$ cat src/rtl/fpaddsub_pkg.sv
// Shared widths, exception bit indices and stage bundles
// for the fp add/sub input-check front end.
package fpaddsub_pkg;

    localparam int EXP_W  = 8;
    localparam int FRAC_W = 23;
    localparam int WORD_W = 1 + EXP_W + FRAC_W;

    localparam int EXC_NAN_ANY = 0;
    localparam int EXC_NAN_A   = 1;
    localparam int EXC_NAN_B   = 2;
    localparam int EXC_INF     = 3;
    localparam int EXC_INV     = 4;

    localparam logic [WORD_W-1:0] QNAN = 32'h7FC00000;

    typedef struct packed {
        logic [WORD_W-1:0] a;
        logic [WORD_W-1:0] b;
        logic              nan_a;
        logic              nan_b;
        logic              inf_a;
        logic              inf_b;
    } s1_t;

    typedef struct packed {
        logic [WORD_W-1:0] a_big;
        logic [WORD_W-1:0] b_small;
        logic              swapped;
        logic              eff_sub;
        logic [4:0]        input_exc;
        logic [WORD_W-1:0] special_result;
    } s2_t;

endpackage

$ cat src/rtl/fpaddsub_classify.sv
// Per-operand special-value classification and
// denormal flush to signed zero.
module fpaddsub_classify
    import fpaddsub_pkg::*;
(
    input  logic [WORD_W-1:0] x,
    output logic [WORD_W-1:0] flushed,
    output logic              is_nan,
    output logic              is_inf,
    output logic              is_zero
);

    logic [EXP_W-1:0]  e;
    logic [FRAC_W-1:0] f;
    logic              e_max;

    assign e       = x[WORD_W-2:FRAC_W];
    assign f       = x[FRAC_W-1:0];
    assign e_max   = &e;
    assign is_nan  = e_max & (|f);
    assign is_inf  = e_max & ~(|f);
    assign is_zero = ~(|e);

    always_comb begin
        flushed = x;
        if (is_zero) begin
            flushed = {x[WORD_W-1], {(WORD_W-1){1'b0}}};
        end
    end

endmodule

$ cat src/rtl/fpaddsub_input_check.sv
// Two-stage front end: classify, then order by magnitude
// and form the exception vector and bypass value.
module fpaddsub_input_check
    import fpaddsub_pkg::*;
(
    input  logic        clk,
    input  logic        rst,
    input  logic [31:0] a,
    input  logic [31:0] b,
    input  logic        op,
    input  logic        in_valid,
    output logic        in_ready,
    output logic        out_valid,
    input  logic        out_ready,
    output logic [31:0] a_big,
    output logic [31:0] b_small,
    output logic        swapped,
    output logic        eff_sub,
    output logic [4:0]  input_exc,
    output logic        special,
    output logic [31:0] special_result
);

    logic s1_valid;
    logic s2_valid;
    s1_t  s1_q;
    s1_t  s1_d;
    s2_t  s2_q;
    s2_t  s2_d;

    logic [WORD_W-1:0] b_eff;
    logic              zero_a;
    logic              zero_b;

    logic s2_load;
    logic s1_load;

    assign b_eff = {b[WORD_W-1] ^ op, b[WORD_W-2:0]};

    fpaddsub_classify u_cls_a (
        .x       (a),
        .flushed (s1_d.a),
        .is_nan  (s1_d.nan_a),
        .is_inf  (s1_d.inf_a),
        .is_zero (zero_a)
    );

    fpaddsub_classify u_cls_b (
        .x       (b_eff),
        .flushed (s1_d.b),
        .is_nan  (s1_d.nan_b),
        .is_inf  (s1_d.inf_b),
        .is_zero (zero_b)
    );

    // Each stage refills when empty or when its content moves on.
    assign s2_load  = ~s2_valid | out_ready;
    assign in_ready = ~s1_valid | s2_load;
    assign s1_load  = in_valid & in_ready;

    always_comb begin
        logic swap;
        logic sub;
        logic nan_any;
        logic [4:0] exc;
        swap    = s1_q.b[WORD_W-2:0] > s1_q.a[WORD_W-2:0];
        sub     = s1_q.a[WORD_W-1] ^ s1_q.b[WORD_W-1];
        nan_any = s1_q.nan_a | s1_q.nan_b;
        exc                 = '0;
        exc[EXC_NAN_ANY]    = nan_any;
        exc[EXC_NAN_A]      = s1_q.nan_a;
        exc[EXC_NAN_B]      = s1_q.nan_b;
        exc[EXC_INF]        = ~nan_any &
                              ((s1_q.inf_a ^ s1_q.inf_b) |
                               (s1_q.inf_a & s1_q.inf_b & ~sub));
        exc[EXC_INV]        = s1_q.inf_a & s1_q.inf_b & sub;

        s2_d.a_big          = swap ? s1_q.b : s1_q.a;
        s2_d.b_small        = swap ? s1_q.a : s1_q.b;
        s2_d.swapped        = swap;
        s2_d.eff_sub        = sub;
        s2_d.input_exc      = exc;
        s2_d.special_result = '0;
        if (exc[EXC_NAN_ANY] | exc[EXC_INV]) begin
            s2_d.special_result = QNAN;
        end else if (exc[EXC_INF]) begin
            s2_d.special_result = s1_q.inf_a ? s1_q.a : s1_q.b;
        end
    end

    always_ff @(posedge clk) begin
        if (rst) begin
            s1_valid <= 1'b0;
            s2_valid <= 1'b0;
            s1_q     <= '0;
            s2_q     <= '0;
        end else begin
            if (in_ready) begin
                s1_valid <= in_valid;
            end
            if (s1_load) begin
                s1_q <= s1_d;
            end
            if (s2_load) begin
                s2_valid <= s1_valid;
            end
            if (s2_load & s1_valid) begin
                s2_q <= s2_d;
            end
        end
    end

    assign out_valid      = s2_valid;
    assign a_big          = s2_q.a_big;
    assign b_small        = s2_q.b_small;
    assign swapped        = s2_q.swapped;
    assign eff_sub        = s2_q.eff_sub;
    assign input_exc      = s2_q.input_exc;
    assign special        = |s2_q.input_exc;
    assign special_result = s2_q.special_result;

endmodule

$ cat config.mk
export PLATFORM = ihp-sg13g2
export DESIGN_NAME = fpaddsub_input_check
export DESIGN_NICKNAME = d
export VERILOG_FILES = /design/src/rtl/fpaddsub_pkg.sv /design/src/rtl/fpaddsub_classify.sv /design/src/rtl/fpaddsub_input_check.sv
export SDC_FILE = /design/constraint.sdc
export NUM_CORES = 1
export LEC_CHECK = 0
export BUFFER_PORTS_ARGS = -buffer_cell sg13g2_buf_2
export CORE_UTILIZATION = 43
export CTS_CLUSTER_DIAMETER = 200
export CTS_CLUSTER_SIZE = 7
export DETAILED_ROUTE_END_ITERATION = 6
export HOLD_SLACK_MARGIN = 0.12
export SYNTH_ARGS = -nofsm -noshare
export SYNTH_HDL_FRONTEND = slang
export SYNTH_SLANG_ARGS = --single-unit
$ cat constraint.sdc
create_clock -name clk -period 2.2 [get_ports clk]
set_input_delay 0.11 -clock clk [delete_from_list [all_inputs] [get_ports clk]]
set_output_delay 0.11 -clock clk [all_outputs]
set_load 0.1 [all_outputs]
# Yosys cells after proc, flatten, opt, wreduce, memory -nomap -nowiden
# Index checks and enable logic that the tools add are counted.
[word_totals]
register_bits = 173
wordCells = 53
out_inout_bits = 106
[op_classes]
order_cmp = 1
n_bitwise = 24
mux = 7
reduce_logical = 7
[op_table]
columns = ["cell", "count"]
rows = [
  ["32-bit 2-to-1 mux", 5],
  ["31-bit 2-to-1 mux", 2],
  ["23-bit OR reduction", 2],
  ["31-bit greater-than comparator", 1],
  ["8-bit AND reduction", 2],
  ["8-bit OR reduction", 2],
  ["1-bit AND", 10],
  ["1-bit inverter", 6],
  ["1-bit bitwise OR", 5],
  ["5-bit OR reduction", 1],
  ["1-bit XOR", 3],
]

# Longest topological paths before layout
# Gate-level depths: netlist (run 1).
[logic_depth]
word_depth = 7
depth_mapped = 11
depth_no_buf = 8

# Hierarchy
# Synthesis (run 1) repeated with hierarchy kept, for this count alone.
[hier_totals]
cells_unflattened = 1198
area_unflattened_um2 = 19490.8
[modules_own_cells]
columns = ["mod", "cells_per_inst", "area_per_inst_um2", "n_inst"]
rows = [
  ["fpaddsub_input_check", 1094, 18471.1, 1],
  ["fpaddsub_classify", 52, 509.8, 2],
]

# Worst setup path after synthesis (run 1)
# OpenSTA, ideal clock, no wires.
[synth_path]
path_kind = "flip-flop to flip-flop"
startpoint = "register s2_valid, in the netlist out_valid"
endpoint = "register s1_q[27] in the netlist's numbering"
stages_incl_launch_ff = 10
required_ns = 2.074
arrival_time_ns = 1.763
slack_ns = 0.310
path_cell_list = "dfrbpq_1 -> nand2b_1 -> or2_1 -> buf_1 -> nand2_1 -> buf_1 -> buf_1 -> buf_1 -> nand2_1 -> a21oi_1"
[synth_between]
elab_chain_len = 4
[synth_rtl]
columns = ["element", "line", "rtl"]
rows = [
  ["start: declaration", "fpaddsub_input_check.sv:25", "logic s2_valid;"],
  ["start signal: assignment", "fpaddsub_input_check.sv:105", "s2_valid <= s1_valid;"],
  ["1-bit inverter", "fpaddsub_input_check.sv:57", "assign s2_load = ~s2_valid | out_ready;"],
  ["1-bit bitwise OR", "fpaddsub_input_check.sv:57", ""],
  ["1-bit bitwise OR", "fpaddsub_input_check.sv:58", "assign in_ready = ~s1_valid | s2_load;"],
  ["net in_ready", "fpaddsub_input_check.sv:12", "output logic in_ready,"],
  ["1-bit AND", "fpaddsub_input_check.sv:59", "assign s1_load = in_valid & in_ready;"],
  ["end signal: assignment", "fpaddsub_input_check.sv:95", "s1_q <= '0;"],
  ["end signal: assignment", "fpaddsub_input_check.sv:102", "s1_q <= s1_d;"],
  ["end: declaration", "fpaddsub_input_check.sv:26", "s1_t s1_q;"],
]
# The timed path passes the listed nets, and every way through them passes these cells.
# A chain may end at the register's enable or synchronous reset.

# Final worst setup path (run 1)
[layout_path]
startpoint = "register s1_q[20] in the netlist's numbering"
endpoint = "register s2_q (netlist bit a_big[26])"
[layout_between]
elab_chain_len = 2
[layout_rtl]
columns = ["element", "line", "rtl"]
rows = [
  ["31-bit greater-than comparator", "fpaddsub_input_check.sv:66", "swap = s1_q.b[WORD_W-2:0] > s1_q.a[WORD_W-2:0];"],
  ["32-bit 2-to-1 mux", "fpaddsub_input_check.sv:78", "s2_d.a_big = swap ? s1_q.b : s1_q.a;"],
  ["end signal: assignment", "fpaddsub_input_check.sv:96", "s2_q <= '0;"],
  ["end signal: assignment", "fpaddsub_input_check.sv:108", "s2_q <= s2_d;"],
  ["end: declaration", "fpaddsub_input_check.sv:28", "s2_t s2_q;"],
]
# Every way passes these cells.

==> results of run 1 <==
[cells in the mapped netlist]
cell / number / share of area
dfrbpq_1: 173 / 0.51
nor2_1: 117 / 0.051
o21ai_1: 97 / 0.053
a22oi_1: 83 / 0.054
nand2_1: 66 / 0.029
buf_1: 65 / 0.028
mux2_1: 64 / 0.069
a21oi_1: 45 / 0.024
inv_1: 43 / 0.014
a21oi_2: 30 / 0.026
nor2_2: 30 / 0.020
nand2b_1: 29 / 0.016
nor2b_1: 21 / 0.011
nor4_1: 19 / 0.012
xor2_1: 13 / 0.011
buf_2: 11 / 0.0060
nand4_1: 11 / 0.0072
nor3_1: 11 / 0.0060
a221oi_1: 9 / 0.0078
buf_16: 8 / 0.022
nand3_1: 5 / 0.0027
xnor2_1: 5 / 0.0043
and2_1: 4 / 0.0022
mux2_2: 4 / 0.0048
and3_1: 2 / 0.0015
buf_8: 2 / 0.0028
nor4_2: 2 / 0.0026
or4_1: 2 / 0.0017
a21o_1: 1 / 0.00076
and4_1: 1 / 0.00087
buf_4: 1 / 0.00087
nand2_2: 1 / 0.00065
or2_1: 1 / 0.00054
tiehi: 1 / 0.00043
[power by group]
part	internal (mW)	switching, mW	total (mW)
clock	2.17	1.05	3.23
sequential	4.46	0.0984	4.56
combinational	0.523	0.839	1.36
[metal layers]
layer   global-route usage  part of all wire  wire [µm]
Metal2               0.229              0.50      20100
Metal3               0.168              0.48      19300
Metal4            0.000645             0.020        803
Metal5                   0                 0          0
[cells by family after synthesis]
group / Yosys count / share of synthesized area
AND/OR/NAND/NOR: 322 / 0.164
buffers and inverters: 130 / 0.0735
flip-flops: 173 / 0.507
multiplexers: 68 / 0.0742
AO/OA/AOI/OAI: 265 / 0.165
XOR/XNOR: 18 / 0.0156
other: 1 / 0.000434
[tightest hold or removal path, stage by stage]
cell and delay (ns):
dlygate4sd3_1 0.35, buf_2 0.12, a21oi_1 0.04
[metrics by stage]
stage,utilization,setup WS [ns],cells
2_1_floorplan,-,0.310,1149
5_1_grt,0.582,0.0141,1467
6_report,0.582,0.194,1467
4_1_cts,0.582,0.240,1467
3_3_place_gp,0.511,0.284,1335
3_5_place_dp,0.511,0.259,1335
[area by class of cell]
type	instances	area, µm²	share of cell area
clock inverters	13	70.8	0.00320
inverters	43	234	0.0106
tie cells	173	1260	0.0568
flip-flops and latches	173	8480	0.384
multi-input cells	673	7020	0.318
clock buffers	49	1500	0.0681
repair buffers	343	3530	0.160
[state kept, by name (all words and copies together) (netlist names)]
register,cells
s1_valid,1
out_valid,1
swapped,1
b_small,32
a_big,32
eff_sub,1
special_result,32
input_exc,5
s1_q,68
[path summary, 6_finish.rpt]
kind	slack (ns)	endpoint	cells past startpoint
worst min-delay path	0.29	input_exc[2]$_SDFFE_PP0P_	3
worst max register to register	0.19	a_big[26]$_SDFFE_PP0P_	9
worst max-delay path	0.19	a_big[26]$_SDFFE_PP0P_	9
worst min register to register	0.29	b_small[30]$_SDFFE_PP0P_	2
==> flow_metrics.tcl, run 1 <==
set metrics [dict create \
    status "complete, but fails checks" \
    violations "max-fanout violations" \
    grt-ovfl-total 0 \
    setup_tns_ns 0 \
    finalHoldViolCount 0 \
    ys_seq_area_frac 0.507 \
    grt_pass1_wl_um 61100 \
    ctsLongestPathBuffers 3 \
    cap_violations 0 \
    postCtsSetupRepairBufs 0 \
    gp_congestion 0.565 \
    final.period_utilization 0.912 \
    nets 1525 \
    core_area_um2 37900 \
    die_area_um2 54000 \
    crit_type "reg2reg" \
    finalMaxSlewViolations 0 \
    portBuffers 174 \
    drcViolationCount 0 \
    numCtsBuffers 49 \
    synth_cells 977 \
    crit_family "simple AND/OR/NAND/NOR gates" \
    period_needed_ns 2.01 \
    critical_path.slowest_cell "buf_1" \
    syn2layout_area_growth_pct 32.0 \
    leakagePower_nw 1140 \
    ys_warn_count 1 \
    hpwl_um 31400 \
    max_freq_mhz 498 \
    hold_path.startpoint "rst" \
    worstSetupStartpoint "s1_q[20]$_SDFFE_PP0P_" \
    cts.repair.resized 0 \
    stdcell_area_um2 22100 \
    setup_violations 0 \
    final_cell_mix "180 x buf_2, 173 x dfrbpq_1, 173 x tiehi" \
    grt_pass1_vias 8675 \
    crit_buf_inv 1 \
    post_drt_via_cell_ratio 5.59 \
    routed_wl_um 40100 \
    p_total_mw 9.15 \
    ctsHtreeMaxLevel 5 \
    drt_iter0_drc 406 \
    syn_avg_cell_area_um2 17.1 \
    worstPathRequired_ns 2.45 \
    irDropWorstVdd_mv 7.55 \
    final_common_cell "buf_2" \
    via_count 8195 \
    worstPathArrival_ns 2.25 \
    fin_skew_ns 0.00530 \
    drtPass1Iterations 4 \
    numClockSinks 173 \
    path_max_fanout 8 \
    syn_area_um2 16700 \
    fill_cells 2029 \
    r2r-start "s1_q[20]$_SDFFE_PP0P_" \
    worst_pin_slew_ns 0.509 \
    power.density_nw_per_um2 414 \
    critPathLaunchType "flop" \
    ctsHoldBuffers 70 \
    hold_ws_ns 0.287 \
    yosysUniqueCellTypes 34 \
    ant_nets 0 \
    clockRootBuffer "buf_8" \
    synth_seq_cells 173 \
    start_util 0.441 \
    worstSkewPairLatency_ns 0.37 \
    row_count 51 \
    nWellTaps 0 \
    max_slew_margin 0.797 \
    antenna_cells 0 \
    grt_max_degree 17 \
    critPathMaxStageDelay_ns 0.26 \
    cts_tree "built" \
    die_w_um 232 \
    wl_per_cell_um 27.4 \
    crit_chain "xor2_1 > nor4_2 > nand4_1 > nor4_1 > a221oi_1 > a21oi_2 > buf_1 > mux2_1 > nor2_2" \
    grt_use_total 0.0980 \
    rsz0062_at_grt "no" \
    antenna_found_initial 0 \
    end_kind "flop" \
    drv_fanout 1 \
    die_h_um 232 \
    io_pins 175 \
    worstHoldPathType "in2reg" \
    drive_above_1_share 0.206 \
    placed_area_um2 19400 \
    clk_pin_slew_ns 0.03 \
]
Note: power is estimated with default switching activity, not from simulation.
==> run 2, diff against run 1 <==
==> constraint.sdc (replaced) <==
create_clock -name clk -period 2.2 [get_ports clk]
set_input_delay 0.22 -clock clk [delete_from_list [all_inputs] [get_ports clk]]
set_output_delay 0.22 -clock clk [all_outputs]
set_load 0.1 [all_outputs]
==> run 2 against run 1 <==
Net effect: the flow still finishes with violations (max-fanout violations); first-iteration DRC count is 16% lower; global-route usage hardly changed; sequential cell count stayed put; sequential power hardly changed; total power is 0.18% lower; critical path depth is 1 higher; routed wire length is 0.38% higher; combinational power hardly changed; critical path type unchanged; highest routed layer unchanged.
==> flow_metrics.tcl, run 2 (same netlist as run 1, synthesis figures left out) <==
set metrics [dict create \
    status "complete, but fails checks" \
    violations "max-fanout violations" \
    start_util 0.441 \
    path_max_fanout 8 \
    worstHoldPathType "reg2reg" \
    worst_pin_slew_ns 0.340 \
    syn2layout_area_growth_pct 31.7 \
    clockRootBuffer "buf_8" \
    nWellTaps 0 \
    rsz0062_at_grt "no" \
    period_needed_ns 1.94 \
    multi_input_area_um2 7020 \
    dp_slack_ns 0.296 \
    final_cells 1471 \
    min_to "swapped$_SDFFE_PP0P_" \
    wl_per_cell_um 27.4 \
    final_cell_mix "183 x buf_2, 173 x dfrbpq_1, 173 x tiehi" \
    wl_metal3_um 19300 \
    place_inst 1341 \
    final.period_utilization 0.880 \
    hpwl_um 31300 \
    max_freq_mhz 516 \
    cts_tree "built" \
    grt_use_total 0.0979 \
    drive_above_1_share 0.204 \
    p_total_mw 9.14 \
    register_area_um2 8480 \
    cap_violations 0 \
    die_area_um2 54000 \
    finalHoldViolCount 0 \
    nets 1529 \
    reg2reg_to "b_small[26]$_SDFFE_PP0P_" \
    ctsHtreeMaxLevel 5 \
    gp_congestion 0.571 \
    grt_max_degree 17 \
    setup_violations 0 \
    numCtsBuffers 49 \
    setup_tns_ns 0 \
    max_slew_margin 0.865 \
    clk_pin_slew_ns 0.03 \
    power.density_nw_per_um2 414 \
    cts.repair.resized 0 \
    wl_metal2_um 19900 \
    final_common_cell "buf_2" \
    numClockSinks 173 \
    worst-r2r-cell-count 10 \
    drtPass1Iterations 5 \
    hold_path.startpoint "swapped$_SDFFE_PP0P_" \
    drt_iter0_drc 340 \
    routed-wl-metal4_um 1080 \
    grt_pass1_vias 8638 \
    end_kind "flop" \
    crit_type "reg2reg" \
    io_pins 175 \
    leakagePower_nw 1130 \
    core_area_um2 37900 \
    post_drt_via_cell_ratio 5.58 \
    grt_pass1_wl_um 60700 \
    r2r-start "s1_q[20]$_SDFFE_PP0P_" \
    ant_nets 0 \
    drv_fanout 1 \
    fin_skew_ns 0.00629 \
    ff2ff_setup_slack_ns 0.26 \
    hold_ws_ns 0.312 \
    largest_reg_flops 68 \
    worstPathArrival_ns 2.19 \
    die_h_um 232 \
    drcViolationCount 0 \
    via_count 8211 \
    antenna_cells 0 \
    die_w_um 232 \
    final.setup.worst_slack_ns 0.263 \
    regMostFlops "s1_q" \
    ctsLongestPathBuffers 3 \
    fill_cells 2070 \
    worstSkewPairLatency_ns 0.37 \
    irDropWorstVdd_mv 16.3 \
    routed_wl_um 40300 \
    antenna_found_initial 0 \
    row_count 51 \
    critPathLaunchType "flop" \
    portBuffers 174 \
    worstHoldPathCells 2 \
    finalMaxSlewViolations 0 \
    worstPathRequired_ns 2.45 \
    grt-ovfl-total 0 \
]
-- run 2: cell count changes in the layout (fill, tap and decap cells not counted) --
| cell | change |
|---|---|
| buf_1 | +8 |
| buf_2 | +3 |
| buf_4 | -2 |
| buf_8 | -3 |
| dlygate4sd3_1 | -2 |
-- run 2: cell type report --
cell class | count | share of cell area
clock inverter | 13 | 0.00321
clock buffer | 49 | 0.0682
tie | 173 | 0.0570
inverter | 43 | 0.0106
timing repair buffer | 347 | 0.158
sequential | 173 | 0.384
multi-input combinational | 673 | 0.319
-- run 2: report_power, final --
group / switching, mW / internal, mW
clock network: 1.07 / 2.18
registers: 0.0979 / 4.46
logic: 0.838 / 0.493
-- run 2: how the worst max path moves through the flow --
stage | startpoint | endpoint | slack (ns) | depth (start not counted)
3_5_place_dp | s1_q[20]$_SDFFE_PP0P_ | a_big[27]$_SDFFE_PP0P_ | 0.30 | 10
4_1_cts | s1_q[20]$_SDFFE_PP0P_ | b_small[26]$_SDFFE_PP0P_ | 0.27 | 10
5_1_grt | s1_q[52]$_SDFFE_PP0P_ | a_big[28]$_SDFFE_PP0P_ | 0.11 | 10
6_report | s1_q[20]$_SDFFE_PP0P_ | b_small[26]$_SDFFE_PP0P_ | 0.26 | 10
3_3_place_gp | s1_q[58]$_SDFFE_PP0P_ | a_big[27]$_SDFFE_PP0P_ | 0.31 | 10
2_1_floorplan | out_valid$_SDFFE_PP0P_ | s1_q[27]$_SDFFE_PP0P_ | 0.31 | 9
-- run 2: per-layer routing --
metal / part of all wire / track usage
Metal3: 0.48 / 0.169
Metal5: 0 / 0
Metal4: 0.027 / 0.00153
Metal2: 0.49 / 0.227
-- run 2: worst max-delay path, cell delays in order (launching register included) --
cell	delay (ns)
dfrbpq_1	0.22
xor2_1	0.13
nor4_2	0.18
nand4_1	0.23
nor4_1	0.17
a221oi_1	0.14
a21oi_2	0.09
buf_2	0.14
buf_1	0.23
mux2_1	0.23
nor2_2	0.06
-- run 2: metrics by stage --
step	util	instance area, µm²
2_1_floorplan	-	18000
3_3_place_gp	0.510	19400
3_5_place_dp	0.510	19400
4_1_cts	0.581	22000
5_1_grt	0.581	22000
6_report	0.581	22000
-- run 2: timing repair --
| item | 4_1_cts | 5_1_grt |
|---|---|---|
| setup buffers | 0 | 0 |
| hold buffers | 68 | 0 |
| endpoints found under the hold margin | 68 | 0 |
